### src/rtl/lcd_text_buffer.sv
// lcd_text_buffer: character-stream front end for a 16x2 LCD.
// Accepts one byte per valid/ready handshake and maintains a 32-byte frame
// image with a cursor. Clear and scroll are multi-cycle walks over the frame,
// one byte per cycle, during which the block is not ready.
module lcd_text_buffer #(
    parameter logic [7:0] FILL_CHAR   = 8'h20,
    parameter bit         WRAP_SCROLL = 1'b1
) (
    input  logic         iCLK,
    input  logic         iRST_N,
    input  logic [7:0]   iCHAR,
    input  logic         iVALID,
    output logic         oREADY,
    output logic [255:0] oFB,
    output logic         oROW,
    output logic [3:0]   oCOL,
    output logic         oUPDATE
);

    typedef enum logic [1:0] {
        IDLE         = 2'd0,
        CLEAR        = 2'd1,
        SCROLL_COPY  = 2'd2,
        SCROLL_BLANK = 2'd3
    } state_t;

    localparam logic [7:0] CH_BS = 8'h08;
    localparam logic [7:0] CH_LF = 8'h0A;
    localparam logic [7:0] CH_FF = 8'h0C;
    localparam logic [7:0] CH_CR = 8'h0D;
    localparam logic [7:0] CH_DEL = 8'h7F;

    state_t     state_q, state_d;
    logic [4:0] k_q, k_d;
    logic       row_q, row_d;
    logic [3:0] col_q, col_d;
    logic       upd_q, upd_d;
    logic [7:0] fb_q [32];

    // Single frame write port, driven by the decode/FSM logic below.
    logic       wr_en;
    logic [4:0] wr_idx;
    logic [7:0] wr_data;
    logic       printable;

    assign printable = (iCHAR >= 8'h20) && (iCHAR != CH_DEL);

    // Next-state, cursor and frame-write decode for all FSM states.
    always_comb begin
        // NOTE: every signal assigned here gets a default first, so no path can infer a latch.
        state_d = state_q;
        k_d     = k_q;
        row_d   = row_q;
        col_d   = col_q;
        upd_d   = 1'b0;
        wr_en   = 1'b0;
        wr_idx  = 5'd0;
        wr_data = FILL_CHAR;

        unique case (state_q)
            IDLE: begin
                if (iVALID) begin
                    if (printable) begin
                        wr_en   = 1'b1;
                        wr_idx  = {row_q, col_q};
                        wr_data = iCHAR;
                        if (col_q != 4'd15) begin
                            col_d = col_q + 4'd1;
                            upd_d = 1'b1;
                        end else if (!row_q) begin
                            row_d = 1'b1;
                            col_d = 4'd0;
                            upd_d = 1'b1;
                        end else if (WRAP_SCROLL) begin
                            // Update is reported once the scroll has completed.
                            col_d   = 4'd0;
                            state_d = SCROLL_COPY;
                            k_d     = 5'd0;
                        end else begin
                            upd_d = 1'b1;
                        end
                    end else if (iCHAR == CH_CR) begin
                        col_d = 4'd0;
                    end else if (iCHAR == CH_LF) begin
                        row_d = 1'b1;
                        col_d = 4'd0;
                        if (row_q && WRAP_SCROLL) begin
                            state_d = SCROLL_COPY;
                            k_d     = 5'd0;
                        end
                    end else if (iCHAR == CH_BS) begin
                        if (col_q != 4'd0) begin
                            col_d  = col_q - 4'd1;
                            wr_en  = 1'b1;
                            wr_idx = {row_q, col_q - 4'd1};
                            upd_d  = 1'b1;
                        end else if (row_q) begin
                            row_d  = 1'b0;
                            col_d  = 4'd15;
                            wr_en  = 1'b1;
                            wr_idx = 5'd15;
                            upd_d  = 1'b1;
                        end
                    end else if (iCHAR == CH_FF) begin
                        row_d   = 1'b0;
                        col_d   = 4'd0;
                        state_d = CLEAR;
                        k_d     = 5'd0;
                    end
                end
            end
            CLEAR: begin
                wr_en  = 1'b1;
                wr_idx = k_q;
                if (k_q == 5'd31) begin
                    state_d = IDLE;
                    upd_d   = 1'b1;
                end else begin
                    k_d = k_q + 5'd1;
                end
            end
            SCROLL_COPY: begin
                wr_en   = 1'b1;
                wr_idx  = {1'b0, k_q[3:0]};
                wr_data = fb_q[{1'b1, k_q[3:0]}];
                if (k_q[3:0] == 4'd15) begin
                    state_d = SCROLL_BLANK;
                    k_d     = 5'd0;
                end else begin
                    k_d = k_q + 5'd1;
                end
            end
            SCROLL_BLANK: begin
                wr_en  = 1'b1;
                wr_idx = {1'b1, k_q[3:0]};
                if (k_q[3:0] == 4'd15) begin
                    state_d = IDLE;
                    upd_d   = 1'b1;
                end else begin
                    k_d = k_q + 5'd1;
                end
            end
            default: state_d = IDLE;
        endcase
    end

    // Control registers: state, walk index, cursor and update pulse.
    always_ff @(posedge iCLK or negedge iRST_N) begin
        if (!iRST_N) begin
            // NOTE: sequential state uses non-blocking assignments so all registers update together.
            state_q <= IDLE;
            k_q     <= 5'd0;
            row_q   <= 1'b0;
            col_q   <= 4'd0;
            upd_q   <= 1'b0;
        end else begin
            state_q <= state_d;
            k_q     <= k_d;
            row_q   <= row_d;
            col_q   <= col_d;
            upd_q   <= upd_d;
        end
    end

    // Frame image storage with one write per cycle.
    always_ff @(posedge iCLK or negedge iRST_N) begin
        if (!iRST_N) begin
            // NOTE: the frame is flip-flops, not RAM, so it can be reset to blank immediately.
            for (int i = 0; i < 32; i++) fb_q[i] <= FILL_CHAR;
        end else if (wr_en) begin
            fb_q[wr_idx] <= wr_data;
        end
    end

    for (genvar g = 0; g < 32; g++) begin : g_fb
        assign oFB[g*8 +: 8] = fb_q[g];
    end

    assign oREADY  = (state_q == IDLE);
    assign oROW    = row_q;
    assign oCOL    = col_q;
    assign oUPDATE = upd_q;

endmodule

### config.mk
export PLATFORM = ihp-sg13g2
export DESIGN_NAME = lcd_text_buffer
export DESIGN_NICKNAME = d
export VERILOG_FILES = /design/src/rtl/lcd_text_buffer.sv
export SDC_FILE = /design/constraint.sdc
export NUM_CORES = 1
export LEC_CHECK = 0
export BUFFER_PORTS_ARGS = -buffer_cell sg13g2_buf_4
export CAP_MARGIN = 20
export CORE_UTILIZATION = 49
export CTS_CLUSTER_SIZE = 4
export DETAILED_ROUTE_END_ITERATION = 16
export PLACE_DENSITY = 0.76
export SLEW_MARGIN = 20
export SYNTH_ARGS = -nofsm -noshare
export SYNTH_HDL_FRONTEND = slang
export SYNTH_SLANG_ARGS = --single-unit
### constraint.sdc
create_clock -name iCLK -period 4.5 [get_ports iCLK]
set_input_delay 0.675 -clock iCLK [delete_from_list [all_inputs] [get_ports iCLK]]
set_output_delay 0.675 -clock iCLK [all_outputs]
set_load 0.02 [all_outputs]
==> impl_metrics.py, run 1 <==
metrics = {
    "global_routing": {
        "grt_pass1_wl_um": 80510,
        "grt_remaining_overflow": 0,
        "grt_max_degree": 17,
        "first_global_vias": 9458,
        "grt.total_usage": 0.1155,
        "antenna_found_initial": 0,
    },
    "critical_path": {
        "crit_type": "reg2reg",
        "worst_ep_required_time_ps": 4770,
        "crit_path_cell_chain": "or2_1, buf_1, inv_1, buf_1, nand3_1, or3_1, a221oi_1, nand3_1, mux2_1",
        "crit_start": "state_q[1]",
        "crit_path_end": "oFB[159]",
        "worst_setup_path_end_kind": "flop",
        "path_max_fanout": 8,
        "start_kind": "flop",
        "timing.critical_path.slowest_cell_delay_ps": 730,
        "worst-r2r-setup-slack_ps": 1590,
        "worst_path_max_delay_cell": "sg13g2_nand3_1",
        "cp_num_buf_inv": 3,
        "cp_data_arrival_time_ps": 3180,
        "r2r.worst_path.cells": 9,
        "worstSetupPathDepth": 9,
        "crit_family": "simple AND/OR/NAND/NOR gates",
        "worstReg2RegStart": "state_q[1]",
        "regToRegEndpoint": "oFB[159]",
    },
    "clocking": {
        "tritoncts": "done",
        "cts_setup_buffers": 0,
        "numCtsBuffers": 85,
        "postCtsHoldBufs": 0,
        "clock-sinks": 269,
        "clk_path_buf_depth": 3,
        "clock_pin_slew_on_the_worst_setup_and_hold_paths_ps": 20,
        "insertion_delay_ps": 400,
        "ctsRootBufferMaster": "sg13g2_buf_8",
        "post_cts_resized": 0,
        "ctsHtreeMaxLevel": 4,
    },
    "layout": {
        "antenna-diode-count": 0,
        "share_of_cells_above_drive_strength_1": 0.2827,
        "finish.net_count": 1329,
        "instances_no_fill": 1330,
        "synthToLayoutAreaGrowth_pct": 35.29,
    },
    "detailed_routing": {
        "drt-vias-per-instance": 6.690,
        "count_of_tritonroute_iterations_in_the_first_routing_pass": 5,
        "drt-metal2-wl_um": 28360,
        "count_of_unresolved_drc_violations_after_routing": 0,
        "highest-signal-layer": "Metal4",
        "routed-wl-metal3_um": 25190,
        "wl_per_cell_um": 41.56,
        "ant_nets": 0,
        "detailroute.via_count": 8898,
        "wl_metal4_um": 1736,
        "sum_of_routed_wire_length_over_all_layers_um": 55280,
        "detail_route.iter0.violations": 676,
    },
    "placed_design": {
        "detailed_place_hpwl_um": 41130,
        "pre_cts_ws_ps": 1305,
        "post-place-cells": 1231,
        "port-buffer-count": 273,
        "finalWeightedCongestion": 0.5511,
    },
    "job": {
        "max_cap_violations": 0,
    },
    "yosys": {
        "post_synth_main_area_contributors": "sg13g2_dfrbpq_1 58%, sg13g2_mux2_1 22%, sg13g2_mux4_1 4.4%, sg13g2_buf_4 2.4%, sg13g2_nand3_1 1.8%",
        "post-synth-top-area-fraction": 0.5787,
        "synth.most_common_cell": "sg13g2_mux2_1",
        "synth_seq_area_share": 0.5787,
        "synth_warnings": 1,
        "register_bit_total_from_synthesis": 269,
        "synth_area_mm2": 0.02277,
        "cells_after_synth": 955,
        "ys_types": 34,
        "synth.cells.most_frequent": "273 x sg13g2_mux2_1, 269 x sg13g2_dfrbpq_1, 49 x sg13g2_inv_1, 44 x sg13g2_nand3_1, 42 x sg13g2_buf_1",
        "synth_top_area_cell": "sg13g2_dfrbpq_1",
        "synth-main-ff-cell": "sg13g2_dfrbpq_1",
        "syn_avg_cell_area_um2": 23.85,
        "synthesis.nets": 966,
    },
    "floorplanning": {
        "initial_utilization": 0.5003,
        "design.die.area_mm2": 0.06280,
        "die_width_um": 250.6,
        "num_rows": 56,
        "nWellTaps": 0,
        "core-area_mm2": 0.04552,
        "io_pins": 274,
        "floorplan.die.height_um": 250.6,
    },
    "power": {
        "power_density_mw_per_mm2": 421.7,
        "power_leakage_uw": 1.264,
        "vdd_ir_max_mv": 7.336,
        "power_uw": 12990,
    },
    "sta": {
        "worstMarginPinSlew_ps": 880.4,
        "setup_skew_ps": 10.35,
        "rsz0062_at_grt": "no",
        "slew_viol_final": 0,
        "shortest_period_the_worst_path_allows_ps": 2907,
        "final_min_period_over_clock_period": 0.6460,
        "finalSetupTns_ps": 0,
        "slew_hr": 0.6489,
        "setup_violations": 0,
        "drv_fanout": 1,
        "fmax_mhz": 344.0,
        "final.setup.worst_slack_ps": 1593,
        "final-hold-violation-count": 0,
    },
    "run_status": {
        "status": "complete, but fails checks",
        "violations": "max-fanout violations",
    },
    "worst_hold_path": {
        "holdCritPathClass": "reg2reg",
    },
}
[registers in the layout, summed over array words and instances, names as in the netlist]
register / count
oUPDATE: 1
state_q: 2
oROW: 1
k_q: 5
oCOL: 4
oFB: 256
[per-stage QoR]
step / utilization / cell area (µm²) / hold WS, ps
5_1_grt: 0.6769 / 30810 / 319.0
4_1_cts: 0.6769 / 30810 / 315.5
3_5_place_dp: 0.5804 / 26420 / 310.2
3_3_place_gp: 0.5804 / 26420 / 309.8
2_1_floorplan: - / 22770 / 299.1
6_report: 0.6769 / 30810 / 314.6
[worst reg2reg max path, delay by kind of cell, from the launching register on]
kind	cells	stage delay, ps
compound gates	1	440
buf+inv	3	530
flops	1	230
mux	1	260
simple gates	4	1330
[how the worst min path moves through the flow]
stage	startpoint	end	cells past startpoint
after detailed placement	oFB[93]	oFB[93]	1
after global routing	oFB[61]	oFB[61]	1
after CTS	oFB[93]	oFB[93]	1
after global placement	oFB[109]	oFB[109]	1
final	oFB[61]	oFB[61]	1
after floorplan	oFB[101]	oFB[101]	1
[where the power goes]
group | internal [µW] | switching [µW]
clock | 3100 | 1050
sequential | 4530 | 511
combinational | 1930 | 1870
total | 9560 | 3430
[kinds of logic (layout without fill, tap and decap cells)]
group                  after synthesis  after routing  synth area share
multiplexers                       299            299            0.2610
flip-flops                         269            269            0.5787
buffers and inverters              156            531           0.06071
AND/OR/NAND/NOR                    142            142           0.05896
AO/OA/AOI/OAI                       85             85           0.03813
XOR/XNOR                             4              4          0.002549
[final cells by class]
type                            count  area (µm²)
Sequential cell                   269       13180
Multi-Input combinational cell    530        8214
Inverter                           49       266.7
Clock buffer                       97        4378
Timing Repair Buffer              383        4761
Fill cell                        1832       14710
Clock inverter                      2       12.70
[cells in the final DEF (no fill, tap or decap), types with 19 or more instances in the layout]
| cell type | instances |
|---|---|
| sg13g2_o21ai_1 | 33 |
| sg13g2_inv_1 | 50 |
| sg13g2_buf_4 | 273 |
| sg13g2_buf_16 | 96 |
| sg13g2_nand2_1 | 22 |
| sg13g2_dfrbpq_1 | 269 |
| sg13g2_mux2_1 | 273 |
| sg13g2_a22oi_1 | 19 |
| sg13g2_mux4_1 | 26 |
| sg13g2_buf_1 | 110 |
| sg13g2_nand3_1 | 44 |
| sg13g2_a21oi_1 | 19 |
[metal layers]
layer / vias up / GRT usage
Metal5: - / 0
Metal4: 0 / 0.004641
Metal3: 196 / 0.1855
Metal1: 4353 / -
Metal2: 4349 / 0.2814
Note: power is estimated with default switching activity, not from simulation.
==> run 2: changes to the inputs <==
==> constraint.sdc (replaced) <==
create_clock -name iCLK -period 2.8 [get_ports iCLK]
set_input_delay 0.42 -clock iCLK [delete_from_list [all_inputs] [get_ports iCLK]]
set_output_delay 0.42 -clock iCLK [all_outputs]
set_load 0.02 [all_outputs]
==> run 2 against run 1 <==
  * The flow still finishes with violations (max-fanout violations)
  * Clock skew shrank 3.0 ps
  * Setup slack lost 1100 ps
  * Combinational power is 62% higher
  * Final area increased by 0.87%
  * Die area unchanged
  * Via count grew 2.5%
  * Maximum frequency rose by 28%
==> impl_metrics.py, run 2 (synthesized netlist as in run 1, its figures left out) <==
metrics = {
    "run_status": {
        "status": "complete, but fails checks",
        "violations": "max-fanout violations",
    },
    "clocking": {
        "clk_path_buf_depth": 3,
        "postCtsHoldBufs": 0,
        "cts_setup_buffers": 0,
        "ctsRootBufferMaster": "sg13g2_buf_8",
        "post_cts_resized": 0,
        "numCtsBuffers": 85,
        "clock_pin_slew_on_the_worst_setup_and_hold_paths_ps": 20,
        "insertion_delay_ps": 390,
        "clock-sinks": 269,
        "tritoncts": "done",
        "ctsHtreeMaxLevel": 4,
    },
    "floorplanning": {
        "io_pins": 274,
        "initial_utilization": 0.5003,
        "core-area_mm2": 0.04552,
        "nWellTaps": 0,
        "floorplan.die.height_um": 250.6,
        "num_rows": 56,
        "die_width_um": 250.6,
        "design.die.area_mm2": 0.06280,
    },
    "global_routing": {
        "grt_remaining_overflow": 0,
        "grt_max_degree": 17,
        "antenna_found_initial": 0,
        "grt.total_usage": 0.1174,
        "grt_pass1_wl_um": 82160,
        "first_global_vias": 9688,
    },
    "critical_path": {
        "worst_setup_path_end_kind": "flop",
        "worst_path_max_delay_cell": "sg13g2_a221oi_1",
        "cp_data_arrival_time_ps": 2530,
        "worstReg2RegStart": "state_q[1]",
        "regToRegEndpoint": "oFB[154]",
        "timing.critical_path.slowest_cell_delay_ps": 460,
        "crit_path_cell_chain": "or2_1, inv_1, nand3_1, or3_1, a221oi_1, nand3_1, buf_1, mux2_1",
        "worst-r2r-setup-slack_ps": 530,
        "crit_path_frequent_cell": "sg13g2_nand3_1",
        "worst_ep_required_time_ps": 3060,
        "start_kind": "flop",
        "r2r.worst_path.cells": 8,
        "crit_type": "reg2reg",
        "path_max_fanout": 8,
    },
    "detailed_routing": {
        "detailroute.via_count": 9118,
        "wl_per_cell_um": 41.22,
        "count_of_unresolved_drc_violations_after_routing": 0,
        "ant_nets": 0,
        "sum_of_routed_wire_length_over_all_layers_um": 56100,
        "drt-vias-per-instance": 6.699,
        "detail_route.iter0.violations": 749,
        "count_of_tritonroute_iterations_in_the_first_routing_pass": 5,
    },
    "placed_design": {
        "detailed_place_hpwl_um": 42060,
        "finalWeightedCongestion": 0.5629,
        "port-buffer-count": 273,
    },
    "sta": {
        "worstMarginPinSlew_ps": 773.3,
        "slew_viol_final": 0,
        "drv_fanout": 1,
        "setup_violations": 0,
        "setup_skew_ps": 7.308,
        "fmax_mhz": 441.4,
        "final-hold-violation-count": 0,
        "slew_hr": 0.6916,
        "rsz0062_at_grt": "no",
        "finalSetupTns_ps": 0,
        "shortest_period_the_worst_path_allows_ps": 2266,
        "final_min_period_over_clock_period": 0.8091,
    },
    "layout": {
        "finish.net_count": 1360,
        "synthToLayoutAreaGrowth_pct": 36.46,
        "largest_register_ff_count": 256,
        "share_of_cells_above_drive_strength_1": 0.2873,
        "layout.cells.most_common_list": "276 x sg13g2_buf_4, 273 x sg13g2_mux2_1, 269 x sg13g2_dfrbpq_1",
        "antenna-diode-count": 0,
        "mostFrequentLayoutCell": "sg13g2_buf_4",
    },
    "power": {
        "vdd_ir_max_mv": 8.137,
        "power_density_mw_per_mm2": 673.7,
        "power_leakage_uw": 1.246,
        "power_uw": 20940,
    },
    "worst_hold_path": {
        "timing.hold.worst_endpoint": "oFB[21]",
        "worstHoldPathCells": 1,
        "holdCritPathClass": "reg2reg",
        "hold_start": "oFB[21]",
    },
    "job": {
        "max_cap_violations": 0,
    },
}
run 2: cell types whose count changed in the layout (fill, tap and decap cells not counted), sizes merged:
cell  previous run  this run
buf            480       511
run 2: metrics by stage:
stage            util  instance area (µm²)  worst slack [ps]  instances  hold slack [ps]
6_report       0.6828                31080             534.4       1361            315.6
5_1_grt        0.6828                31080             359.7       1361            324.5
4_1_cts        0.6828                31080             571.7       1361            315.3
3_5_place_dp   0.5863                26690             352.1       1262            309.9
3_3_place_gp   0.5863                26690             372.9       1262            309.9
2_1_floorplan       -                22770              1027        955            299.1
run 2: worst max-delay path: cells and delay by family, from the launching register on:
kind	cells	cell delay, ps
muxes	1	220
AOI/OAI and AO/OA	1	460
DFF	1	220
and+or+nand+nor	4	780
buffers and inverters	2	470
run 2: final cells by class:
class                   instances  area, µm²
repair buffers                414       5030
flip-flops and latches        269      13180
clock buffers                  97       4378
inverters                      49      266.7
fillers                      1846      14440
clock inverters                 2      12.70
multi-input cells             530       8214
run 2: worst max path at each step:
| stage | from | end | slack [ps] | cells after the start |
|---|---|---|---|---|
| after floorplan | iCHAR[1] | oFB[0] | 1030 | 10 |
| after global placement | iCHAR[7] | oFB[168] | 370 | 7 |
| after detailed placement | iCHAR[7] | oFB[169] | 350 | 7 |
| after CTS | state_q[1] | oFB[174] | 570 | 7 |
| after global routing | state_q[1] | oFB[174] | 360 | 8 |
| final | state_q[1] | oFB[154] | 530 | 8 |
run 2: power by group:
group / internal, µW / switching, µW / total (µW)
Clock: 4980 / 1690 / 6670
Sequential: 7290 / 828 / 8110
Combinational: 3150 / 3010 / 6150
run 2: metal layers:
metal | wire length (µm) | part of all wire | GRT usage | vias to the layer above
Metal4 | 1681 | 0.030 | 0.001454 | 6
Metal1 | - | - | - | 4429
Metal3 | 26030 | 0.46 | 0.1933 | 238
Metal2 | 28330 | 0.50 | 0.2834 | 4445
Metal5 | 57 | 0.0010 | 0 | -
==> run 3: changes to the inputs <==
--- a/config.mk
+++ b/config.mk
@@ -5,12 +5,13 @@
 export SDC_FILE = /design/constraint.sdc
 export NUM_CORES = 1
 export LEC_CHECK = 0
+export ABC_AREA = 1
 export BUFFER_PORTS_ARGS = -buffer_cell sg13g2_buf_4
 export CAP_MARGIN = 20
 export CORE_UTILIZATION = 49
 export CTS_CLUSTER_SIZE = 4
 export DETAILED_ROUTE_END_ITERATION = 16
-export PLACE_DENSITY = 0.76
+export PLACE_DENSITY = 0.75
 export SLEW_MARGIN = 20
 export SYNTH_ARGS = -nofsm -noshare
 export SYNTH_HDL_FRONTEND = slang
==> constraint.sdc (replaced) <==
create_clock -name iCLK -period 2.2 [get_ports iCLK]
set_input_delay 0.33 -clock iCLK [delete_from_list [all_inputs] [get_ports iCLK]]
set_output_delay 0.33 -clock iCLK [all_outputs]
set_load 0.02 [all_outputs]
==> run 3 against run 2 <==
  * The run still ends with max-fanout violations unresolved
  * Final area rose by 9.7%
  * Synthesized cell count increased by 77%
  * Final cell count rose by 61%
  * Global-route usage is 1.6 points higher
  * Sequential share of layout area is 3.8 points lower
  * Highest routed layer unchanged
==> impl_metrics.py, run 3 <==
metrics = {
    "floorplanning": {
        "design.die.area_mm2": 0.06834,
        "die_width_um": 261.4,
        "nWellTaps": 0,
        "initial_utilization": 0.4982,
        "io_pins": 274,
        "floorplan.die.height_um": 261.4,
        "core-area_mm2": 0.05042,
        "num_rows": 59,
    },
    "global_routing": {
        "first_global_vias": 13600,
        "grt_max_degree": 17,
        "groute.layer.metal2.usage": 0.3364,
        "grt-busiest-layer": "Metal2",
        "antenna_found_initial": 0,
        "grt.total_usage": 0.1337,
        "grt_remaining_overflow": 0,
        "gr-usage-metal4": 0.007755,
        "grt_pass1_wl_um": 105400,
        "metal3_demand_to_capacity_share_in_global_routing": 0.2048,
    },
    "worst_hold_path": {
        "holdCritPathClass": "in2async",
    },
    "yosys": {
        "post_synth_main_area_contributors": "sg13g2_dfrbpq_1 52%, sg13g2_nand2_1 11%, sg13g2_nor2_1 8.8%, sg13g2_nand3_1 7.4%, sg13g2_nor3_1 4.8%",
        "synth.most_common_cell": "sg13g2_nand2_1",
        "synthesis.nets": 1697,
        "synth_top_area_cell": "sg13g2_dfrbpq_1",
        "ys_types": 28,
        "cells_after_synth": 1686,
        "synth-main-ff-cell": "sg13g2_dfrbpq_1",
        "syn_avg_cell_area_um2": 14.90,
        "synth_warnings": 1,
        "synth_seq_area_share": 0.5246,
        "synth_area_mm2": 0.02512,
        "register_bit_total_from_synthesis": 269,
        "synth.cells.most_frequent": "384 x sg13g2_nand2_1, 304 x sg13g2_nor2_1, 269 x sg13g2_dfrbpq_1, 206 x sg13g2_nand3_1, 133 x sg13g2_nor3_1",
        "post-synth-top-area-fraction": 0.5246,
    },
    "critical_path": {
        "crit_start": "k_q[1]",
        "worst_setup_path_end_kind": "flop",
        "path_max_fanout": 8,
        "start_kind": "flop",
        "timing.critical_path.slowest_cell_delay_ps": 270,
        "regToRegEndpoint": "oFB[210]",
        "worstReg2RegStart": "k_q[1]",
        "crit_path_end": "oFB[210]",
        "crit_family": "buffers and inverters",
        "crit_path_cell_chain": "buf_1, buf_1, buf_1, nand3_1, nand2_1, nor2_1, a21oi_1, nand2_1, nand2_1, nand2_1, nand2_1, buf_1, nor3_1, nor2_1",
        "worst-r2r-setup-slack_ps": 110,
        "worstSetupPathDepth": 14,
        "cp_data_arrival_time_ps": 2360,
        "crit_path_frequent_cell": "sg13g2_nand2_1",
        "cp_num_buf_inv": 4,
        "worst_ep_required_time_ps": 2470,
        "crit_type": "reg2reg",
        "r2r.worst_path.cells": 14,
        "worst_path_max_delay_cell": "sg13g2_buf_1",
    },
    "job": {
        "max_cap_violations": 0,
    },
    "power": {
        "power.share.combinational": 0.341,
        "switching_power_uw": 9455,
        "cell_internal_pwr_uw": 19270,
        "p_seq_frac": 0.363,
        "power_uw": 28730,
        "switching_share": 0.3291,
        "power_leakage_uw": 1.336,
        "clk_pwr_share": 0.296,
        "vdd_ir_max_mv": 15.70,
        "power_density_mw_per_mm2": 842.5,
    },
    "layout": {
        "filler_cell_count": 2313,
        "mostFrequentLayoutCell": "sg13g2_nand2_1",
        "largest_register_ff_count": 256,
        "layout.cell_area.non_filler_mm2": 0.03410,
        "seq_area_mm2": 0.01318,
        "antenna-diode-count": 0,
        "synthToLayoutAreaGrowth_pct": 35.74,
        "finish.net_count": 2191,
        "layout.cells.most_common_list": "382 x sg13g2_nand2_1, 304 x sg13g2_nor2_1, 278 x sg13g2_buf_4",
        "share_of_cells_above_drive_strength_1": 0.2340,
        "instances_no_fill": 2192,
        "multi_input_comb_area_mm2": 0.009996,
    },
    "placed_design": {
        "port-buffer-count": 273,
        "finalWeightedCongestion": 0.5694,
        "post-place-cells": 2093,
        "pre_cts_ws_ps": 18.44,
        "detailed_place_hpwl_um": 53640,
        "dpl_cell_area_mm2": 0.02969,
    },
    "clocking": {
        "ctsHtreeMaxLevel": 4,
        "insertion_delay_ps": 390,
        "cts_setup_buffers": 0,
        "clk_path_buf_depth": 3,
        "numCtsBuffers": 85,
        "post_cts_resized": 0,
        "clock-sinks": 269,
        "clock_pin_slew_on_the_worst_setup_and_hold_paths_ps": 20,
        "ctsRootBufferMaster": "sg13g2_buf_8",
        "postCtsHoldBufs": 0,
        "tritoncts": "done",
    },
    "detailed_routing": {
        "drt-vias-per-instance": 6.262,
        "sum_of_routed_wire_length_over_all_layers_um": 70210,
        "detailroute.via_count": 13730,
        "ant_nets": 0,
        "count_of_tritonroute_iterations_in_the_first_routing_pass": 5,
        "wl_per_cell_um": 32.03,
        "detail_route.iter0.violations": 1211,
        "count_of_unresolved_drc_violations_after_routing": 0,
    },
    "sta": {
        "fmax_mhz": 477.6,
        "final-hold-violation-count": 0,
        "final_min_period_over_clock_period": 0.9517,
        "worstMarginPinSlew_ps": 417.2,
        "slew_viol_final": 0,
        "shortest_period_the_worst_path_allows_ps": 2094,
        "setup_skew_ps": 8.118,
        "slew_hr": 0.8336,
        "rsz0062_at_grt": "no",
        "finalSetupTns_ps": 0,
        "drv_fanout": 1,
        "final.setup.worst_slack_ps": 106.2,
        "setup_violations": 0,
    },
    "run_status": {
        "status": "complete, but fails checks",
        "violations": "max-fanout violations",
    },
}
[run 3: changes by cell type in the layout (fill, tap and decap cells not counted), sizes merged, moves of 8 or more]
cell	delta
nand3	+162
a21oi	+30
a22oi	-18
nor2	+317
nand2	+408
mux4	-26
inv	+41
mux2	-273
buf	+103
nand4	-8
nand2b	+14
nor3	+130
o21ai	-16
[run 3: routing by layer]
layer | vias to the layer above | wire, µm
Metal1 | 6627 | -
Metal2 | 6494 | 35320
Metal3 | 587 | 30490
Metal5 | - | 159
Metal4 | 18 | 4234
[run 3: cell families (layout without fill, tap and decap cells)]
kind of cell / after synthesis / in the layout / share of synthesized area
and+or+nand+nor: 1147 / 1147 / 0.3715
xor gates and xnor gates: 2 / 2 / 0.001156
AOI/OAI and AO/OA: 68 / 68 / 0.02499
DFF: 269 / 269 / 0.5246
buffers and inverters: 200 / 706 / 0.07772
[run 3: layout make-up]
class | count | area share
flip-flops and latches | 269 | 0.3865
multi-input cells | 1217 | 0.2932
repair buffers | 517 | 0.1754
clock buffers | 97 | 0.1284
inverters | 90 | 0.01618
clock inverters | 2 | 0.0003725
[run 3: power groups by stage]
stage                     Combinational, µW  Clock [µW]  Sequential [µW]
after floorplan                        4640           0            10800
final                                  9810        8500            10400
after detailed placement               9610           0            10400
after global routing                  10600        8730            10600
after CTS                              9730        8500            10400
after global placement                 9460           0            10400
[run 3: worst min path at each step]
| stage | cells after the start | slack [ps] | end |
|---|---|---|---|
| global route | 1 | 130 | oFB[92] |
| floorplan | 2 | 270 | oFB[101] |
| global placement | 2 | 280 | oFB[53] |
| detailed placement | 2 | 280 | oFB[53] |
| finish | 1 | 160 | oFB[92] |
| CTS | 1 | 130 | oFB[92] |
[run 3: per-stage QoR]
step,hold slack [ps],util
floorplan,265.6,-
global placement,277.8,0.5889
CTS,132.1,0.6760
detailed placement,280.2,0.5889
finish,159.3,0.6762
global route,129.2,0.6762
